This run uses the IHP SG13G2 PDK with a modified .lib file. The gates' delay, capacitance and power values were changed, so the results differ from those of the original IHP SG13G2. The other PDK files (.lef, .gds, wire RC) are unchanged.

`config.mk`:
```
export PLATFORM = ihp-sg13g2
export DESIGN_NAME = i2s_sync_receiver
export DESIGN_NICKNAME = d
export VERILOG_FILES = /design/src/rtl/i2s_sync_receiver.sv
export SDC_FILE = /design/constraint.sdc
export NUM_CORES = 1
export LEC_CHECK = 0
export ABC_AREA = 1
export BUFFER_PORTS_ARGS = -buffer_cell sg13g2_buf_2
export CAP_MARGIN = 20
export CELL_PAD_IN_SITES_DETAIL_PLACEMENT = 1
export CELL_PAD_IN_SITES_GLOBAL_PLACEMENT = 1
export CORE_ASPECT_RATIO = 1.1
export CORE_UTILIZATION = 47
export DETAILED_ROUTE_END_ITERATION = 12
export LIB_FILES = /design/modified/sg13g2_stdcell_typ_1p20V_25C.lib
export PLACE_DENSITY = 0.87
export SYNTH_ARGS = -nofsm -noshare
export SYNTH_HDL_FRONTEND = slang
export SYNTH_SLANG_ARGS = --single-unit
```
`constraint.sdc`:
```
create_clock -name clk -period 5.2 [get_ports clk]
set_input_delay 0.52 -clock clk [delete_from_list [all_inputs] [get_ports clk]]
set_output_delay 0.52 -clock clk [all_outputs]
set_load 0.02 [all_outputs]
```
`src/rtl/i2s_sync_receiver.sv`:
```
// I2S receiver for the system clock domain. The raw sck/ws/sd pins are
// synchronised and oversampled. Each channel slot is checked for the expected
// length. Complete stereo pairs are presented with a one-cycle valid pulse.
module i2s_sync_receiver #(
  parameter int SLOT_BITS   = 32,
  parameter int WORDSIZE    = 32,
  parameter int SYNC_STAGES = 2,
  parameter int TIMEOUT     = 255
) (
  input  logic                clk,
  input  logic                rst,
  input  logic                sck,
  input  logic                ws,
  input  logic                sd,
  output logic [WORDSIZE-1:0] data_left,
  output logic [WORDSIZE-1:0] data_right,
  output logic                valid,
  output logic                locked,
  output logic                frame_err
);

  localparam int SYNC_W = 3 * SYNC_STAGES;
  localparam int TW     = $clog2(TIMEOUT + 1);
  localparam logic [WORDSIZE-1:0] MSB_ONE = WORDSIZE'(1) << (WORDSIZE - 1);

  typedef enum logic [1:0] {SEARCH, LEFT, RIGHT} state_t;

  state_t              state, state_nxt;
  logic [SYNC_W-1:0]   sync_q;
  logic                sck_s, ws_s, sd_s;
  logic                sck_prev, ws_prev;
  logic                rise, boundary, slot_ok, timeout_hit;
  logic [7:0]          bcnt, bcnt_inc;
  logic [TW-1:0]       tcnt;
  logic [WORDSIZE-1:0] shifter, shift_ins, hold_left;
  logic                clr_slot, ld_hold, ld_pair, err;

  // The oldest synchroniser group sits at the top of sync_q.
  // The pin order in each group is {sck, ws, sd}.
  assign sck_s = sync_q[SYNC_W-1];
  assign ws_s  = sync_q[SYNC_W-2];
  assign sd_s  = sync_q[SYNC_W-3];

  assign rise        = sck_s & ~sck_prev;
  assign boundary    = rise & (ws_s ^ ws_prev);
  assign bcnt_inc    = (bcnt == 8'hFF) ? bcnt : bcnt + 8'd1;
  assign slot_ok     = (bcnt_inc == 8'(SLOT_BITS));
  assign timeout_hit = ~rise & (tcnt == TW'(TIMEOUT - 1));

  // Bit index bcnt lands at position WORDSIZE-1-bcnt.
  // The shifted mask becomes zero once bcnt reaches WORDSIZE, so late bits drop out.
  assign shift_ins = shifter | ({WORDSIZE{sd_s}} & (MSB_ONE >> bcnt));

  // Synchronise the three I2S pins and keep the history used for edge detection.
  always_ff @(posedge clk or posedge rst) begin
    if (rst) begin
      sync_q   <= '0;
      sck_prev <= 1'b0;
      ws_prev  <= 1'b0;
    end else begin
      sync_q   <= SYNC_W'({sync_q, sck, ws, sd});
      sck_prev <= sck_s;
      if (rise) ws_prev <= ws_s;
    end
  end

  // Frame-state register.
  always_ff @(posedge clk or posedge rst) begin
    if (rst) state <= SEARCH;
    else     state <= state_nxt;
  end

  // Next-state logic and datapath strobes.
  // A mis-sized slot that ends on ws 1->0 relocks at once into LEFT.
  always_comb begin
    state_nxt = state;
    clr_slot  = 1'b0;
    ld_hold   = 1'b0;
    ld_pair   = 1'b0;
    err       = 1'b0;
    if (boundary) begin
      unique case (state)
        SEARCH: begin
          if (!ws_s) begin
            state_nxt = LEFT;
            clr_slot  = 1'b1;
          end
        end
        LEFT, RIGHT: begin
          if (slot_ok) begin
            clr_slot  = 1'b1;
            ld_hold   = (state == LEFT);
            ld_pair   = (state == RIGHT);
            state_nxt = (state == LEFT) ? RIGHT : LEFT;
          end else begin
            err = 1'b1;
            if (!ws_s) begin
              state_nxt = LEFT;
              clr_slot  = 1'b1;
            end else begin
              state_nxt = SEARCH;
            end
          end
        end
        default: state_nxt = SEARCH;
      endcase
    end else if (timeout_hit && state != SEARCH) begin
      err       = 1'b1;
      state_nxt = SEARCH;
    end
  end

  // Slot bit counter, which saturates at 255.
  // Idle timeout counter, which restarts on every sck rise.
  always_ff @(posedge clk or posedge rst) begin
    if (rst) begin
      bcnt <= '0;
      tcnt <= '0;
    end else begin
      if (clr_slot)  bcnt <= '0;
      else if (rise) bcnt <= bcnt_inc;
      if (rise)                        tcnt <= '0;
      else if (tcnt != TW'(TIMEOUT))   tcnt <= tcnt + TW'(1);
    end
  end

  // Sample shifter, left holding register and registered outputs.
  always_ff @(posedge clk or posedge rst) begin
    if (rst) begin
      shifter    <= '0;
      hold_left  <= '0;
      data_left  <= '0;
      data_right <= '0;
      valid      <= 1'b0;
      locked     <= 1'b0;
      frame_err  <= 1'b0;
    end else begin
      if (clr_slot)                    shifter <= '0;
      else if (rise && state != SEARCH) shifter <= shift_ins;
      if (ld_hold) hold_left <= shift_ins;
      if (ld_pair) begin
        data_left  <= hold_left;
        data_right <= shift_ins;
      end
      valid     <= ld_pair;
      frame_err <= err;
      if (err)          locked <= 1'b0;
      else if (ld_pair) locked <= 1'b1;
    end
  end

endmodule

```
`ihp-sg13g2_excerpts/config.mk`:
```
# Excerpt of ihp-sg13g2/config.mk
# A value set with ?= is a default, which the design's own settings replace.
export DONT_USE_CELLS += \
sg13g2_lgcp_1 \
sg13g2_sighold \
sg13g2_slgcp_1 \
sg13g2_dfrbp_2
export MIN_ROUTING_LAYER    ?= Metal2
export MAX_ROUTING_LAYER    ?= Metal5
```
`ihp-sg13g2_excerpts/tech.lef`:
```
# Excerpt of ihp-sg13g2/lef/sg13g2_tech.lef
LAYER Metal1
  TYPE ROUTING ;
  DIRECTION HORIZONTAL ;
  PITCH 0.42 ;
  WIDTH 0.16 ;
END Metal1
LAYER Metal2
  TYPE ROUTING ;
  DIRECTION VERTICAL ;
  PITCH 0.48 ;
  WIDTH 0.20 ;
END Metal2
LAYER Metal3
  TYPE ROUTING ;
  DIRECTION HORIZONTAL ;
  PITCH 0.42 ;
  WIDTH 0.20 ;
END Metal3
LAYER Metal4
  TYPE ROUTING ;
  DIRECTION VERTICAL ;
  PITCH 0.48 ;
  WIDTH 0.20 ;
END Metal4
LAYER Metal5
  TYPE ROUTING ;
  DIRECTION HORIZONTAL ;
  PITCH 0.42 ;
  WIDTH 0.20 ;
END Metal5
# Excerpt of ihp-sg13g2/lef/sg13g2_stdcell.lef
SITE CoreSite
  CLASS CORE ;
  SIZE 0.48 BY 3.78 ;
END CoreSite
```
`ihp-sg13g2_excerpts/setRC.tcl`:
```
# Excerpt of ihp-sg13g2/setRC.tcl
# Resistance in kohm and capacitance in pF, per um of wire. Final timing uses extracted values instead.
set_layer_rc -layer Metal2 -resistance 2.53519E-03 -capacitance 1.69121E-04
set_layer_rc -layer Metal3 -resistance 1.54329E-03 -capacitance 1.82832E-04
set_layer_rc -layer Metal4 -resistance 6.31424E-04 -capacitance 1.66454E-04
set_layer_rc -layer Metal5 -resistance 6.84051E-04 -capacitance 8.57431E-05
set_wire_rc -signal -resistance 2.07259E-03 -capacitance 1.73072E-04
set_wire_rc -clock -resistance 2.48603E-03 -capacitance 1.44812E-04
```
`ihp-sg13g2_excerpts/modified/cells.lib`:
```
/* Modified .lib (not the original IHP SG13G2 values) */
/* Excerpt of the modified library that the flow read. It holds, for a selection of cell families,
   the type with the most instances after synthesis of the first run. It also covers part of the
   worst setup path after layout of the first run. Delay tables are given for some arcs of that
   path, cut to the rows and columns near its slews and loads. The other tables are samples, cut to
   their first index points. Other cells, attributes and tables are omitted. */
/* /design/modified/sg13g2_stdcell_typ_1p20V_25C.lib (modified) */
library (sg13g2_stdcell_typ_1p20V_25C) {
  delay_model : table_lookup;
  capacitive_load_unit (1,pf);
  leakage_power_unit : "1pW";
  time_unit : "1ns";
  voltage_unit : "1V";
  nom_voltage : 1.2;
  power_lut_template (POWER_7x7ds1) {
    variable_1 : input_transition_time;
    variable_2 : total_output_net_capacitance;
  }
  lu_table_template (TIMING_DELAY_7x7ds1) {
    variable_1 : input_net_transition;
    variable_2 : total_output_net_capacitance;
  }
  power_lut_template (passive_POWER_7x1ds1) {
    variable_1 : input_transition_time;
  }
  cell (sg13g2_a21oi_1) {
    area : 9.072;
    cell_leakage_power : 114.477;
    pin (Y) {
      direction : "output";
      function : "!((A1*A2)+B1)";
      timing () {
        related_pin : "A1";
        timing_sense : negative_unate;
        timing_type : combinational;
        cell_rise (TIMING_DELAY_7x7ds1) {
          index_1 ("0.0186, 0.0966, 0.174");
          index_2 ("0.001, 0.0234");
          values ( \
            "0.0487866, 0.185851", \
            "0.0755537, 0.219608", \
            "0.0902061, 0.24799" \
          );
        }
      }
      internal_power () {
        related_pin : "B1";
        rise_power (POWER_7x7ds1) {
          index_1 ("0.0186, 0.0966");
          index_2 ("0.001, 0.0234, 0.039");
          values ( \
            "0.00315284, 0.00378189, 0.00372386", \
            "0.00306927, 0.00343201, 0.00349954" \
          );
        }
      }
    }
    pin (A1) {
      direction : "input";
      capacitance : 0.00244128;
    }
    pin (A2) {
      direction : "input";
      capacitance : 0.00247009;
    }
    pin (B1) {
      direction : "input";
      capacitance : 0.00233141;
    }
  }
  cell (sg13g2_and2_1) {
    area : 9.072;
    cell_leakage_power : 167.884;
    pin (X) {
      direction : "output";
      function : "(A*B)";
      timing () {
        related_pin : "A";
        timing_sense : positive_unate;
        timing_type : combinational;
        cell_rise (TIMING_DELAY_7x7ds1) {
          index_1 ("0.0186, 0.0966");
          index_2 ("0.001, 0.0234");
          values ( \
            "0.108728, 0.221534", \
            "0.161519, 0.275922" \
          );
        }
      }
    }
    pin (A) {
      direction : "input";
      capacitance : 0.0019832;
    }
    pin (B) {
      direction : "input";
      capacitance : 0.00197817;
    }
  }
  cell (sg13g2_buf_1) {
    area : 7.2576;
    cell_leakage_power : 126.865;
    pin (X) {
      direction : "output";
      function : "A";
      timing () {
        related_pin : "A";
        timing_sense : positive_unate;
        timing_type : combinational;
        cell_rise (TIMING_DELAY_7x7ds1) {
          index_1 ("0.0186, 0.0966, 0.174, 0.3294");
          index_2 ("0.001, 0.0234, 0.039, 0.0648");
          values ( \
            "0.055665, 0.129153, 0.177958, 0.258517", \
            "0.0929312, 0.167135, 0.21602, 0.296453", \
            "0.116243, 0.191272, 0.240064, 0.320632", \
            "0.148857, 0.227028, 0.275728, 0.355933" \
          );
        }
      }
    }
    pin (A) {
      direction : "input";
      capacitance : 0.00212759;
    }
  }
  cell (sg13g2_dfrbpq_1) {
    area : 48.9888;
    cell_leakage_power : 326.73;
    pin (Q) {
      direction : "output";
      function : "IQ";
      timing () {
        related_pin : "CLK";
        timing_sense : non_unate;
        timing_type : rising_edge;
        cell_rise (TIMING_DELAY_7x7ds1) {
          index_1 ("0.0186, 0.0966, 0.174");
          index_2 ("0.001, 0.0234, 0.039, 0.0648");
          values ( \
            "0.156312, 0.221556, 0.264872, 0.336742", \
            "0.193883, 0.259702, 0.303134, 0.374646", \
            "0.219552, 0.28525, 0.328671, 0.400172" \
          );
        }
      }
    }
    pin (CLK) {
      direction : "input";
      capacitance : 0.00246502;
      internal_power () {
        rise_power (passive_POWER_7x1ds1) {
          index_1 ("0.0186, 0.0966, 0.174");
          values ( \
            "0.019111, 0.0184427, 0.0184883" \
          );
        }
      }
    }
    pin (D) {
      direction : "input";
      capacitance : 0.00126346;
    }
    pin (RESET_B) {
      direction : "input";
      capacitance : 0.00452713;
    }
    ff (IQ,IQN) {
      clear : "RESET_B'";
      clocked_on : "CLK";
      next_state : "D";
    }
  }
  cell (sg13g2_inv_1) {
    area : 5.4432;
    cell_leakage_power : 72.4537;
    pin (Y) {
      direction : "output";
      function : "!(A)";
    }
    pin (A) {
      direction : "input";
      capacitance : 0.0025807;
    }
  }
  cell (sg13g2_inv_16) {
    area : 34.4736;
    pin (Y) {
      direction : "output";
      function : "!(A)";
      timing () {
        related_pin : "A";
        timing_sense : negative_unate;
        timing_type : combinational;
        cell_rise (TIMING_DELAY_7x7ds1) {
          index_1 ("0.0186, 0.0966, 0.174, 0.3294");
          index_2 ("0.001, 0.3744");
          values ( \
            "0.0330819, 0.153813", \
            "0.0580842, 0.227176", \
            "0.0702036, 0.285517", \
            "0.084485, 0.37608" \
          );
        }
      }
    }
    pin (A) {
      direction : "input";
      capacitance : 0.0391865;
    }
  }
  cell (sg13g2_nand2_1) {
    area : 7.2576;
    cell_leakage_power : 51.9972;
    pin (Y) {
      direction : "output";
      function : "!(A*B)";
      internal_power () {
        related_pin : "B";
        rise_power (POWER_7x7ds1) {
          index_1 ("0.0186, 0.0966");
          index_2 ("0.001, 0.0234, 0.039");
          values ( \
            "0.0036253, 0.0038995, 0.00385363", \
            "0.00334178, 0.00364651, 0.00365617" \
          );
        }
      }
    }
    pin (A) {
      direction : "input";
      capacitance : 0.00227988;
    }
    pin (B) {
      direction : "input";
      capacitance : 0.00235271;
    }
  }
  cell (sg13g2_nand2_2) {
    area : 10.8864;
    pin (Y) {
      direction : "output";
      function : "!(A*B)";
      timing () {
        related_pin : "A";
        timing_sense : negative_unate;
        timing_type : combinational;
        cell_fall (TIMING_DELAY_7x7ds1) {
          index_1 ("0.0186, 0.0966, 0.174, 0.3294");
          index_2 ("0.001, 0.0468, 0.078");
          values ( \
            "0.026371, 0.122063, 0.185236", \
            "0.046231, 0.161391, 0.225331", \
            "0.0574364, 0.195551, 0.263414", \
            "0.0725187, 0.249296, 0.328629" \
          );
        }
      }
    }
    pin (A) {
      direction : "input";
      capacitance : 0.00441738;
    }
    pin (B) {
      direction : "input";
      capacitance : 0.00451337;
    }
  }
  cell (sg13g2_nor2_1) {
    area : 7.2576;
    cell_leakage_power : 97.0205;
    pin (Y) {
      direction : "output";
      function : "!(A+B)";
    }
    pin (A) {
      direction : "input";
      capacitance : 0.00294946;
    }
    pin (B) {
      direction : "input";
      capacitance : 0.00283149;
    }
  }
  cell (sg13g2_nor2b_2) {
    area : 12.7008;
    pin (Y) {
      direction : "output";
      function : "!(A+!B_N)";
      timing () {
        related_pin : "A";
        timing_sense : negative_unate;
        timing_type : combinational;
        cell_fall (TIMING_DELAY_7x7ds1) {
          index_1 ("0.0186, 0.0966, 0.174");
          index_2 ("0.001, 0.0468, 0.078, 0.1296");
          values ( \
            "0.0182475, 0.0693528, 0.102185, 0.15644", \
            "0.0357589, 0.111395, 0.146898, 0.202087", \
            "0.0449734, 0.143011, 0.184501, 0.244431" \
          );
        }
      }
    }
    pin (A) {
      direction : "input";
      capacitance : 0.0055015;
    }
    pin (B_N) {
      direction : "input";
      capacitance : 0.00260006;
    }
  }
  cell (sg13g2_o21ai_1) {
    area : 9.072;
    cell_leakage_power : 94.98;
    pin (Y) {
      direction : "output";
      function : "!((A1+A2)*B1)";
      timing () {
        related_pin : "A1";
        timing_sense : negative_unate;
        timing_type : combinational;
        cell_rise (TIMING_DELAY_7x7ds1) {
          index_1 ("0.0186, 0.0966, 0.174");
          index_2 ("0.001, 0.0234, 0.039");
          values ( \
            "0.112294, 0.375693, 0.556053", \
            "0.160185, 0.430134, 0.610969", \
            "0.191325, 0.476725, 0.658222" \
          );
        }
      }
    }
    pin (A1) {
      direction : "input";
      capacitance : 0.00306811;
    }
    pin (A2) {
      direction : "input";
      capacitance : 0.00303995;
    }
    pin (B1) {
      direction : "input";
      capacitance : 0.00292076;
    }
  }
  cell (sg13g2_or2_1) {
    area : 9.072;
    cell_leakage_power : 124.087;
    pin (X) {
      direction : "output";
      function : "(A+B)";
      timing () {
        related_pin : "A";
        timing_sense : positive_unate;
        timing_type : combinational;
        cell_rise (TIMING_DELAY_7x7ds1) {
          index_1 ("0.0186, 0.0966, 0.174");
          index_2 ("0.001, 0.0234, 0.039");
          values ( \
            "0.0958234, 0.20798, 0.281816", \
            "0.159002, 0.272048, 0.345974", \
            "0.199745, 0.314269, 0.388125" \
          );
        }
      }
    }
    pin (A) {
      direction : "input";
      capacitance : 0.001975;
    }
    pin (B) {
      direction : "input";
      capacitance : 0.0018377;
    }
  }
  cell (sg13g2_xor2_1) {
    area : 14.5152;
    cell_leakage_power : 206.995;
    pin (X) {
      direction : "output";
      function : "(A^B)";
      timing () {
        related_pin : "A";
        timing_sense : non_unate;
        timing_type : combinational;
        cell_rise (TIMING_DELAY_7x7ds1) {
          index_1 ("0.0186, 0.0966, 0.174");
          index_2 ("0.001, 0.0234, 0.039");
          values ( \
            "0.0728205, 0.236427, 0.348481", \
            "0.108301, 0.277471, 0.389889", \
            "0.130014, 0.312021, 0.425381" \
          );
        }
      }
    }
    pin (A) {
      direction : "input";
      capacitance : 0.00419405;
    }
    pin (B) {
      direction : "input";
      capacitance : 0.003749;
    }
  }
}
```
The following results are with the modified .lib, not the original.
The excerpt's cells in the synthesized netlist of the first run --
Cells by type:
- nand2_1 | count 280, area of all instances 2032.1 sq um
- dfrbpq_1 | count 157, area of all instances 7691.2 sq um
- a21oi_1 | count 75, area of all instances 680.4 sq um
- nand2_2 | count 69, area of all instances 751.2 sq um
- nor2_1 | count 54, area of all instances 391.9 sq um
- or2_1 | count 31, area of all instances 281.2 sq um
- inv_1 | count 28, area of all instances 152.4 sq um
- buf_1 | count 12, area of all instances 87.1 sq um
- o21ai_1 | count 6, area of all instances 54.4 sq um
- nor2b_2 | count 5, area of all instances 63.5 sq um
- inv_16 | count 1, area of all instances 34.5 sq um
- xor2_1 | count 1, area of all instances 14.5 sq um
- and2_1 | count 1, area of all instances 9.1 sq um
- types not in the excerpt (16) | count 75, area of all instances 1027.0 sq um
- total | count 795, area of all instances 13270.5 sq um

Worst setup path after layout of the first run, arc by arc --
With extracted wires. A load is pins plus wire; the timer also models wire resistance, so a delay can differ from the table's value at that load.
Launch: kind flip-flop to flip-flop, launch clock arrival 0.4059 ns
Arcs:
- dfrbpq_1 | timing arc CLK -> Q, edges rise -> rise, input wire delay 0.0000 ns, slew at the input 0.0285 ns, output load 0.0308 pF, arc delay 0.2467 ns
- nand2_2 | timing arc B -> Y, edges rise -> fall, input wire delay 0.0003 ns, slew at the input 0.1303 ns, output load 0.0137 pF, arc delay 0.0918 ns
- nor2b_2 | timing arc A -> Y, edges fall -> rise, input wire delay 0.0001 ns, slew at the input 0.0627 ns, output load 0.0101 pF, arc delay 0.0647 ns
- nand4_1 | timing arc A -> Y, edges rise -> fall, input wire delay 0.0000 ns, slew at the input 0.0585 ns, output load 0.0290 pF, arc delay 0.2820 ns
- nor2_2 | timing arc B -> Y, edges fall -> rise, input wire delay 0.0003 ns, slew at the input 0.3209 ns, output load 0.0085 pF, arc delay 0.1075 ns
- nand2_2 | timing arc A -> Y, edges rise -> fall, input wire delay 0.0001 ns, slew at the input 0.0887 ns, output load 0.0253 pF, arc delay 0.1040 ns
- nand2_2 | timing arc A -> Y, edges fall -> rise, input wire delay 0.0003 ns, slew at the input 0.0892 ns, output load 0.0075 pF, arc delay 0.0472 ns
- nor2b_2 | timing arc A -> Y, edges rise -> fall, input wire delay 0.0001 ns, slew at the input 0.0363 ns, output load 0.0197 pF, arc delay 0.0451 ns
- nand2_2 | timing arc A -> Y, edges fall -> rise, input wire delay 0.0005 ns, slew at the input 0.0423 ns, output load 0.0110 pF, arc delay 0.0399 ns
- nor2b_2 | timing arc A -> Y, edges rise -> fall, input wire delay 0.0001 ns, slew at the input 0.0490 ns, output load 0.0743 pF, arc delay 0.1140 ns
- inv_16 | timing arc A -> Y, edges fall -> rise, input wire delay 0.0027 ns, slew at the input 0.1172 ns, output load 0.0441 pF, arc delay 0.0822 ns
- buf_1 | timing arc A -> X, edges rise -> rise, input wire delay 0.0005 ns, slew at the input 0.0628 ns, output load 0.0282 pF, arc delay 0.1653 ns
- buf_1 | timing arc A -> X, edges rise -> rise, input wire delay 0.0006 ns, slew at the input 0.1353 ns, output load 0.0303 pF, arc delay 0.2006 ns
- buf_1 | timing arc A -> X, edges rise -> rise, input wire delay 0.0004 ns, slew at the input 0.1452 ns, output load 0.0490 pF, arc delay 0.2620 ns
- nand2_2 | timing arc A -> Y, edges rise -> fall, input wire delay 0.0008 ns, slew at the input 0.2291 ns, output load 0.0103 pF, arc delay 0.0935 ns
- nand2_2 | timing arc A -> Y, edges fall -> rise, input wire delay 0.0002 ns, slew at the input 0.0693 ns, output load 0.0018 pF, arc delay 0.0323 ns
End of the path: arrival 2.3914 ns, required time 5.4930 ns, setup slack 3.1016 ns

The following results are with the modified .lib, not the original.
==> results of run 1 <==
-- worst max-delay path by stage --
| stage | end | slack [ns] | cells past startpoint |
|---|---|---|---|
| final | hold_left[24] | 3.10 | 15 |
| after global routing | hold_left[24] | 2.89 | 15 |
| after CTS | hold_left[24] | 3.08 | 14 |
| after detailed placement | data_right[3] | 2.89 | 8 |
| after global placement | data_right[3] | 2.93 | 8 |
| after floorplan | bcnt[0] | 0.35 | 1 |
-- layer usage --
| metal | routed length (um) | track usage [%] | up-vias |
|---|---|---|---|
| Metal1 | - | - | 2929 |
| Metal2 | 14200 | 22.2 | 2567 |
| Metal3 | 10200 | 12.0 | 44 |
| Metal4 | 280 | 0.0971 | 0 |
| Metal5 | 0 | 0 | - |
-- synthesized netlist by cell type, types with 2 or more instances --
master / number / area (um2)
nand4_1: 2 / 21.8
o21ai_1: 6 / 54.4
buf_16: 3 / 136
inv_2: 2 / 14.5
or2_1: 31 / 281
nor3_1: 12 / 109
inv_1: 28 / 152
nand2b_1: 2 / 18.1
a21oi_1: 75 / 680
buf_8: 11 / 259
nor2_2: 3 / 32.7
buf_2: 8 / 72.6
nor4_1: 4 / 43.5
buf_4: 8 / 116
nor2_1: 54 / 392
nor2b_2: 5 / 63.5
a21o_1: 2 / 25.4
nor2b_1: 8 / 72.6
nand3_1: 7 / 63.5
nand2_2: 69 / 751
buf_1: 12 / 87.1
dfrbpq_1: 157 / 7690
nand2_1: 280 / 2030
-- layout by cell type (no fill, tap or decap), types with 6 or more instances in the layout --
cell type and instances:
nand3_1 7, inv_1 31, nor2_1 54, buf_2 71, nor3_1 12, buf_16 16, nand2_2 69, a21oi_1 75
or2_1 31, o21ai_1 6, dfrbpq_1 157, nand2_1 280, buf_1 71, nor2b_1 8, buf_8 33
-- cell families (layout without fill, tap and decap cells) --
| logic type | count (synthesis) | in the layout |
|---|---|---|
| AND/OR/NAND/NOR | 480 | 480 |
| flip-flops | 157 | 157 |
| AO/OA/AOI/OAI | 83 | 83 |
| buffers and inverters | 74 | 226 |
| XOR/XNOR | 1 | 1 |
-- through the flow --
step	std cells	power, mW
final	947	4.50
after global routing	947	4.60
after floorplan	795	3.22
after CTS	947	4.51
after global placement	895	3.20
after detailed placement	895	3.22
-- area by class of cell --
| cell class | instances | area (um2) |
|---|---|---|
| Fill cell | 1826 | 12500 |
| Sequential cell | 157 | 7690 |
| Multi-Input combinational cell | 564 | 4700 |
| Clock buffer | 49 | 1500 |
| Timing Repair Buffer | 142 | 1160 |
| Inverter | 32 | 212 |
| Clock inverter | 3 | 16.3 |
-- registers in the layout, summed over array words and instances, names as in the netlist --
register    cells
locked          1
sck_prev        1
bcnt            8
state           2
valid           1
data_right     32
frame_err       1
ws_prev         1
data_left      32
sync_q          6
tcnt            8
hold_left      32
shifter        32
-- power by group through the flow --
stage	registers (mW)	logic, mW	clock network, mW
after CTS	2.97	0.227	1.32
final	2.97	0.227	1.31
after floorplan	3.01	0.211	0
after detailed placement	2.99	0.224	0
after global routing	2.97	0.251	1.38
after global placement	2.99	0.216	0
-- critical path: stages (launching register included) --
cell and delay, ns:
dfrbpq_1 0.25, nand2_2 0.09, nor2b_2 0.06, nand4_1 0.28
nor2_2 0.11, nand2_2 0.10, nand2_2 0.05, nor2b_2 0.05
nand2_2 0.04, nor2b_2 0.11, inv_16 0.08, buf_1 0.17
buf_1 0.20, buf_1 0.26, nand2_2 0.09, nand2_2 0.03
==> summary.md, run 1 <==
| Metric | Value |
|---|---|
| Post-CTS Setup Inserts | 0 |
| Post-Syn Instances | 795 |
| Clk buf depth | 3 |
| Initial Util | 47.7% |
| Sequential area share after synthesis | 58.0% |
| HP Start | sync_q[2] |
| Synth warnings | 1 |
| # DRC | 0 |
| Max-cap violations | 0 |
| Worst setup path start | bcnt[0] |
| Total number of vias | approximately 5500 |
| WL/cell | 26.0 um |
| RSZ-0062 raised after global routing | no |
| Final setup margin | 3.10 ns |
| Netlist Area Pre-Place | 0.0133 mm2 |
| Leak Pwr | 710 nW |
| Worst Hold Class | reg -> reg |
| Clk Latency, worst-skew pair | 0.41 ns |
| Remaining global-route overflow | 0 |
| Placed Area | roughly 0.014 mm2 |
| Number of global-route vias before repair | 6043 |
| Reg clk slew, reported paths | ~0.030 ns |
| WL final | 24.6 mm |
| FF-to-FF path depth | 15 |
| Final setup fails | 0 |
| H-tree depth | 5 |
| CP required | about 5.5 ns |
| Pins over their fanout limit | 1 |
| CTS tree | done |
| NetSw | 0.528 mW |
| Die area | about 0.04 mm2 |
| Crit start category | register |
| Number of synthesized register bits | 157 |
| Diode count | 0 |
| Height of the die | about 210 um |
| P_int | 3.97 mW |
| Clock power frac | 29.0% |
| Sw frac | 11.7% |
| Status | complete, but fails checks |
| Avg Vias per Cell | 5.85 |
| Crit path max fanout | 8 |
| Cts repair resizes | 0 |
| 1st-pass router iterations | 4 |
| Logic gate share of total power | 5.0% |
| GP Congestion | about 0.5 |
| CTS Hold Bufs | 0 |
| CP arrival | 2.39 ns |
| Slew of the pin with the lowest slew margin | 0.321 ns |
| Area Growth Syn to Fin | 15.1% |
| Max-slew violation count | 0 |
| Initial antenna violation count | 0 |
| Setup TNS | 0 ns |
| I/O Buffers | 71 |
| Syn_area_per_cell | 16.7 um2 |
| Total GRT Usage | 8.29% |
| Largest net degree at the start of global routing | 17 |
| Worst r2r src | bcnt[0] |
| Final nets | 951 |
| Hold slack | approximately 0.19 ns |
| Xor/xnor cell area share of the yosys netlist | 0.109% |
| DRT iter0 DRCs | 236 |
| WHS Path Cells | 0 |
| Clock skew | 0.00686 ns |
| Largest family of logic cells by synthesized area | simple AND/OR/NAND/NOR gates |
| DRT antenna net count | 0 |
| Crit path capture type | register |
| Final core utilization | 55.0% |
| Final Hold Viols | 0 |
| CTS Sinks | 157 |
| Flop pwr share | 65.9% |
| Multiplexer share of the synthesized area | 0% |
| Fraction of layout instances using a drive strength above 1 | 21.4% |
| Dpl ws | 2.89 ns |
| Post-DP HPWL | 17.7 mm |
| Post-synth cell types | 29 |
| First-pass GRT wire length | 40.3 mm |
| TritonCTS buffer count | around 50 |
| R2R setup slack | 3.10 ns |
| Relative slew margins | 87.2% |
| Root buf cell | buf_8 |
| Synthesized net count | 800 |
| Violated checks | max-fanout violations |
| Peak VDD IR | 3440 uV |
| IO Pins | ~70 |
| PwrDens | 294 mW/mm2 |
| Min Tclk post-route | 2.10 ns |
| Row cnt | 46 |
| Core Area | 0.0278 mm2 |
| Fin area | 0.0153 mm2 |
| Max Clk Rate | between 400 and 500 MHz |
| Simple logic cell fraction of the synthesized area | 29.5% |
| Reg2reg end | hold_left[24] |
| Leading register cell type out of synthesis | dfrbpq_1 |
| Post-synthesis compound-gate area fraction | roughly 5.7% |
| Die Span X | 195 um |
| Crit path kind | reg -> reg |
| Worst Hold Endpoint | sync_q[5] |
| Period utilisation layout | between 40% and 50% |
| Tap cells | 0 |
(Power assumes the default switching activity.)
==> run 2: changes to the inputs <==
- ABC_AREA: 1 -> 0
- CORE_UTILIZATION: 47 -> 44
- PLACE_DENSITY: 0.87 -> 0.83
- clock period: 5.2 -> 1.8 ns (I/O delays scaled with it)
The following results are with the modified .lib, not the original.
==> run 2 against run 1 <==
Net effect:
- the flow finishes with violations (max-fanout violations, negative setup slack)
- final area fell by 2.6%
- total power rose to 2.9 times the previous value
- register-to-register slack got worse by 3.1 ns
- largest cell class unchanged
==> summary.md, run 2 <==
| Metric | Value |
|---|---|
| Status | complete, but fails checks (unchanged) |
| Violated checks | max-fanout violations, negative setup slack (was max-fanout violations) |
| Period utilisation layout | 100% (was 40.4%) |
| PwrDens | 881 mW/mm2 (was 294 mW/mm2) |
| Fin area | 0.0149 mm2 (was 0.0153 mm2) |
| Overall power | 13.1 mW (was 4.50 mW) |
| 1st-pass router iterations | 4 (unchanged) |
| Max Clk Rate | 553 MHz (was 477 MHz) |
| RSZ-0062 raised after global routing | yes (was no) |
| Post-synth cell types | 30 (was 29) |
| Root buf cell | buf_8 (unchanged) |
| Final setup margin | -0.00766 ns (was 3.10 ns) |
| Crit path kind | reg -> reg (unchanged) |
| Peak VDD IR | 12100 uV (was 3440 uV) |
| Number of fill cells | 1597 (was 1826) |
| Area Growth Syn to Fin | 21.1% (was 15.1%) |
| Worst r2r src | bcnt[6] (was bcnt[0]) |
| Max-cap violations | 0 (unchanged) |
| Metal4 WL | 772 um (was 280 um) |
| Most common cell after layout, fill and taps aside | dfrbpq_1 (was nand2_1) |
| Crit path capture type | register (unchanged) |
| Initial Util | 45.5% (was 47.7%) |
| Worst setup path start | bcnt[6] (was bcnt[0]) |
| Final Hold Viols | 0 (unchanged) |
| Pins over their fanout limit | 1 (unchanged) |
| Total number of vias | 4780 (was 5540) |
| Height of the die | 210 um (was 211 um) |
| CP max-delay cell | or4_1 (was nand4_1) |
| Worst path cell trace | nand2b_1 > buf_1 > or4_1 > a221oi_1 > buf_1 > buf_2 > nor2_1 (was nand2_2 > nor2b_2 > nand4_1 > nor2_2 > nand2_2 > nand2_2 > nor2b_2 > nand2_2 > nor2b_2 > inv_16 > buf_1 > buf_1 > buf_1 > nand2_2 > nand2_2) |
| Number of global-route vias before repair | 5098 (was 6043) |
| WL/cell | 33.0 um (was 26.0 um) |
| IO Pins | 72 (unchanged) |
| Largest area contributor in the netlist | dfrbpq_1 (unchanged) |
| Tap cells | 0 (unchanged) |
| Remaining global-route overflow | 0 (unchanged) |
| Die area | 0.0409 mm2 (was 0.0412 mm2) |
| FF-to-FF path depth | 7 (was 15) |
| TritonCTS buffer count | 49 (unchanged) |
| Final setup fails | 5 (was 0) |
| Placed Area | 0.0130 mm2 (was 0.0138 mm2) |
| Levels on crit path | 7 (was 15) |
| Largest net degree at the start of global routing | 17 (unchanged) |
| Diode count | 0 (unchanged) |
| Worst Hold Class | in -> async (was reg -> reg) |
| CP arrival | 2.10 ns (was 2.39 ns) |
| Reg2reg end | shifter[1] (was hold_left[24]) |
| Leak Pwr | 734 nW (was 710 nW) |
| Final nets | 719 (was 951) |
| CTS tree | done (unchanged) |
| Most frequent cells in the layout | dfrbpq_1, mux2_1, buf_2 (was nand2_1, dfrbpq_1, a21oi_1) |
| Critical path buffers and inverters | 3 (was 4) |
| Synth warnings | 1 (unchanged) |
| Fraction of layout instances using a drive strength above 1 | 20.8% (was 21.4%) |
| Syn_area_per_cell | 23.0 um2 (was 16.7 um2) |
| Synth top cells by count | dfrbpq_1, mux2_1, a21oi_1 (was nand2_1, dfrbpq_1, a21oi_1) |
| Die Span X | 194 um (was 195 um) |
| Synth area leaders | dfrbpq_1, mux2_1, a21o_1 (was dfrbpq_1, nand2_1, nand2_2) |
| CP required | 2.10 ns (was 5.49 ns) |
| Netlist Area Pre-Place | 0.0123 mm2 (was 0.0133 mm2) |
| Most frequent cell after synthesis | dfrbpq_1 (was nand2_1) |
| Max incr delay on CP | 0.40 ns (was 0.28 ns) |
| Leading register cell type out of synthesis | dfrbpq_1 (unchanged) |
| Crit path to | shifter[1] (was hold_left[24]) |
| Synthesized net count | 539 (was 800) |
| Setup TNS | -0.0159 ns (was 0 ns) |
| CTS Sinks | 157 (unchanged) |
| Initial antenna violation count | 0 (unchanged) |
| Row cnt | 45 (was 46) |
| Post-Syn Instances | 534 (was 795) |
| Dpl ws | -0.0594 ns (was 2.89 ns) |
| Post-DP HPWL | 16.0 mm (was 17.7 mm) |
| Clk buf depth | 3 (unchanged) |
| Total GRT Usage | 7.44% (was 8.29%) |
| Metal3 routed WL | 9.55 mm (was 10.2 mm) |
| Synth top area share | 62.6% (was 58.0%) |
| DRT Metal2 WL | 13.3 mm (was 14.2 mm) |
| Reg clk slew, reported paths | 0.03 ns (about the same) |
| H-tree depth | 5 (unchanged) |
| Most common cell on crit path | buf_1 (was nand2_2) |
| Avg Vias per Cell | 6.69 (was 5.85) |
| I/O Buffers | 71 (unchanged) |
| Min Tclk post-route | 1.81 ns (was 2.10 ns) |
| Crit start category | register (unchanged) |
| Clk Latency, worst-skew pair | 0.42 ns (was 0.41 ns) |
| DRT antenna net count | 0 (unchanged) |
| Core Area | 0.0270 mm2 (was 0.0278 mm2) |
| Crit path max-delay family | buffers and inverters (was simple AND/OR/NAND/NOR gates) |
| Number of synthesized register bits | 157 (unchanged) |
| R2R setup slack | -0.008 ns (was 3.10 ns) |
| Max-slew violation count | 0 (unchanged) |
| GP Congestion | 0.473 (was 0.497) |
| Clock skew | 0.0136 ns (was 0.00686 ns) |
| # DRC | 0 (unchanged) |
| Slew of the pin with the lowest slew margin | 0.582 ns (was 0.321 ns) |
| Relative slew margins | 76.8% (was 87.2%) |
| Crit path max fanout | 8 (unchanged) |
| First-pass GRT wire length | 35.5 mm (was 40.3 mm) |
| Sequential area share after synthesis | 62.6% (was 58.0%) |
| DRT iter0 DRCs | 257 (was 236) |
| WL final | 23.6 mm (was 24.6 mm) |
==> run 2: changes by cell type in the layout (fill, tap and decap cells not counted), sizes merged, moves of 10 or more <==
cell   delta
buf      +22
nand2   -342
nor2b    -10
or2      -27
mux2     +97
a21o     +32
a21oi    -30
nor2     -26
nand3    +15
==> run 2: cells by family after synthesis <==
logic type | after synthesis | share of synthesized area (%)
muxes | 97 | 14.3
DFF | 157 | 62.6
buffers and inverters | 65 | 5.66
AOI/OAI and AO/OA | 90 | 7.74
and+or+nand+nor | 123 | 9.42
xor gates and xnor gates | 2 | 0.236
==> run 2: report_power, final <==
group          internal [mW]  switching [mW]
Sequential              8.54          0.0709
Combinational          0.274           0.437
Clock                   2.69            1.09
==> run 2: how the worst min path moves through the flow <==
stage	end	start	cells past startpoint
4_1_cts	shifter[4]	rst	3
6_report	shifter[4]	rst	3
5_1_grt	shifter[4]	rst	3
3_5_place_dp	sync_q[3]	sync_q[0]	0
2_1_floorplan	sync_q[3]	sync_q[0]	0
3_3_place_gp	sync_q[4]	sync_q[1]	0
==> run 2: through the flow <==
stage	hold slack (ns)	instances	utilization [%]
detailed placement	0.185	646	48.1
global placement	0.184	646	48.1
floorplan	0.183	534	-
CTS	0.176	703	54.0
global route	0.173	715	55.0
finish	0.187	715	55.0
==> run 2: what timing repair did <==
item | 4_1_cts | 5_1_grt
hold buffers | 3 | 0
endpoints found under the setup margin | 34 | 79
pin swaps | 0 | 4
hold endpoints to repair | 3 | 0
gates resized for setup | 1 | 26
setup buffers | 2 | 12
==> run 2: tightest hold or removal path: cells and delay by family <==
family,cells,cell delay [ns]
buffers and inverters,3,0.29
==> run 2: cell type report <==
| class | instances | area, um2 | share of cell area, % |
|---|---|---|---|
| Clock buffer | 49 | 1500 | 10.1 |
| Inverter | 27 | 152 | 1.02 |
| Multi-Input combinational cell | 312 | 3920 | 26.3 |
| Sequential cell | 157 | 7690 | 51.7 |
| Clock inverter | 3 | 16.3 | 0.110 |
| Timing Repair Buffer | 167 | 1590 | 10.7 |
==> run 2: layer usage <==
layer	track usage [%]	vias up	part of all wire [%]
Metal1	-	2368	-
Metal2	18.7	2299	56
Metal3	11.5	113	40
Metal4	0.179	0	3.3
Metal5	0	-	0
==> run 3: changes to the inputs <==
- RECOVER_POWER: unset -> 25
The following results are with the modified .lib, not the original.
==> run 3 against run 2 <==
Net effect:
- the flow still finishes with violations (max-fanout violations, negative setup slack)
- utilization hardly changed
- sequential power hardly changed
- clock skew hardly changed
- critical path depth stayed put
- final area hardly changed
- largest power group unchanged
- largest cell class unchanged
==> summary.md, run 3 (same netlist as run 2, synthesis figures left out) <==
| Metric | Value |
|---|---|
| Final setup margin | -0.00771 ns (was -0.00766 ns) |
| Core Area | 0.0270 mm2 (unchanged) |
| PwrDens | 882 mW/mm2 (was 881 mW/mm2) |
| Diode count | 0 (unchanged) |
| Most frequent cells in the layout | dfrbpq_1, mux2_1, buf_2 (unchanged) |
| Reg clk slew, reported paths | 0.03 ns (about the same) |
| Max Clk Rate | 553 MHz (about the same) |
| IO Pins | 72 (unchanged) |
| Total number of vias | 4785 (was 4780) |
| CP max-delay cell | or4_1 (unchanged) |
| Final Hold Viols | 0 (unchanged) |
| CTS tree | done (unchanged) |
| CP arrival | 2.10 ns (about the same) |
| Post-DP HPWL | 16.0 mm (unchanged) |
| Final Instance Count excl. Fillers | 715 (unchanged) |
| Max-cap violations | 0 (unchanged) |
| Crit path kind | reg -> reg (unchanged) |
| Relative slew margins | 76.8% (unchanged) |
| DRT antenna net count | 0 (unchanged) |
| Pins over their fanout limit | 1 (unchanged) |
| GP Congestion | 0.473 (unchanged) |
| Most common cell after layout, fill and taps aside | dfrbpq_1 (unchanged) |
| Largest net degree at the start of global routing | 17 (unchanged) |
| WL/cell | 33.0 um (about the same) |
| Clk buf depth | 3 (unchanged) |
| Most common cell on crit path | buf_1 (unchanged) |
| Area Growth Syn to Fin | 21.0% (was 21.1%) |
| # DRC | 0 (unchanged) |
| Leak Pwr | 735 nW (was 734 nW) |
| Fraction of layout instances using a drive strength above 1 | 20.6% (was 20.8%) |
| Slew of the pin with the lowest slew margin | 0.582 ns (unchanged) |
| Overall power | 13.1 mW (about the same) |
| Root buf cell | buf_8 (unchanged) |
| First-pass GRT wire length | 35.5 mm (unchanged) |
| Tap cells | 0 (unchanged) |
| I/O Buffers | 71 (unchanged) |
| WL final | 23.6 mm (about the same) |
| Flop pwr share | 65.7% (about the same) |
| Initial antenna violation count | 0 (unchanged) |
| Violated checks | max-fanout violations, negative setup slack (unchanged) |
| Crit path capture type | register (unchanged) |
| Number of global-route vias before repair | 5098 (unchanged) |
| Dpl cells | 646 (unchanged) |
| Crit start category | register (unchanged) |
| Critical path buffers and inverters | 3 (unchanged) |
| Crit path max fanout | 8 (unchanged) |
| Min Tclk post-route | 1.81 ns (about the same) |
| Row cnt | 45 (unchanged) |
| Initial Util | 45.5% (unchanged) |
| CP required | 2.10 ns (about the same) |
| CTS Sinks | 157 (unchanged) |
| NetSw | 1.60 mW (about the same) |
| Height of the die | 210 um (unchanged) |
| Remaining global-route overflow | 0 (unchanged) |
| Die area | 0.0409 mm2 (unchanged) |
| TritonCTS buffer count | 49 (unchanged) |
| DRT iter0 DRCs | 255 (was 257) |
| Logic gate share of total power | 5.4% (about the same) |
| Avg Vias per Cell | 6.69 (about the same) |
| Status | complete, but fails checks (unchanged) |
| Worst path cell trace | nand2b_1 > buf_1 > or4_1 > a221oi_1 > buf_1 > buf_2 > nor2_1 (unchanged) |
| Die Span X | 194 um (unchanged) |
| Max-slew violation count | 0 (unchanged) |
| P_int | 11.5 mW (about the same) |
| Clk Latency, worst-skew pair | 0.42 ns (about the same) |
| Clock skew | 0.0134 ns (was 0.0136 ns) |
| Sw frac | 12.2% (about the same) |
| Final nets | 719 (unchanged) |
| Worst Hold Class | reg -> reg (was in -> async) |
| Period utilisation layout | 100% (about the same) |
| Peak VDD IR | 12100 uV (about the same) |
| 1st-pass router iterations | 4 (unchanged) |
| Crit path max-delay family | buffers and inverters (unchanged) |
| Final setup fails | 4 (was 5) |
| Max incr delay on CP | 0.40 ns (about the same) |
| H-tree depth | 5 (unchanged) |
| Clock power frac | 28.9% (about the same) |
| Setup TNS | -0.0156 ns (was -0.0159 ns) |
| Total GRT Usage | 7.44% (unchanged) |
| RSZ-0062 raised after global routing | yes (unchanged) |
run 3: cell types whose count changed in the layout (fill, tap and decap cells not counted):
| cell | change |
|---|---|
| buf_1 | +1 |
| buf_2 | -1 |
| inv_1 | +1 |
| inv_4 | -1 |
run 3: timing repair:
item / 4_1_cts / 5_1_grt
pin swaps: 0 / 4
endpoints found under the setup margin: 34 / 79
resized for setup: 1 / 26
setup buffers: 2 / 12
hold buffers: 3 / 0
endpoints found under the hold margin: 3 / 0
run 3: per-layer routing:
layer / track usage (%) / wire length, um
Metal5: 0 / 0
Metal2: 18.7 / 13300
Metal3: 11.5 / 9540
Metal4: 0.179 / 767
run 3: path summary, 6_finish.rpt:
kind	slack (ns)	to	depth (start not counted)	start
worst min register to register	0.19	sync_q[5]	0	sync_q[2]
worst min-delay path	0.19	sync_q[5]	0	sync_q[2]
worst max-delay path	-0.008	shifter[1]	7	bcnt[6]
max in group asynchronous	0.95	bcnt[1]	4	rst
min in group asynchronous	0.36	shifter[4]	3	rst
worst max register to register	-0.008	shifter[1]	7	bcnt[6]
run 3: power groups by stage:
stage / Clock [mW] / Combinational (mW) / Sequential, mW
after floorplan: 0 / 0.508 / 8.66
after global placement: 0 / 0.639 / 8.67
after detailed placement: 0 / 0.666 / 8.68
after CTS: 3.81 / 0.685 / 8.61
after global routing: 3.98 / 0.784 / 8.62
final: 3.79 / 0.709 / 8.61
run 3: layout make-up:
class | instances | area, um2
fillers | 1598 | 12200
flip-flops and latches | 157 | 7690
multi-input cells | 312 | 3920
repair buffers | 167 | 1590
clock buffers | 49 | 1500
inverters | 27 | 147
clock inverters | 3 | 16.3
run 3: metrics by stage:
stage,area (um2),util [%],setup WS (ns),hold WS (ns)
6_report,14900,55.0,-0.00771,0.187
5_1_grt,14900,55.0,-0.0890,0.191
4_1_cts,14600,54.0,0.0205,0.176
3_5_place_dp,13000,48.1,-0.0594,0.185
3_3_place_gp,13000,48.1,0.0632,0.184
2_1_floorplan,12300,-,0.206,0.183
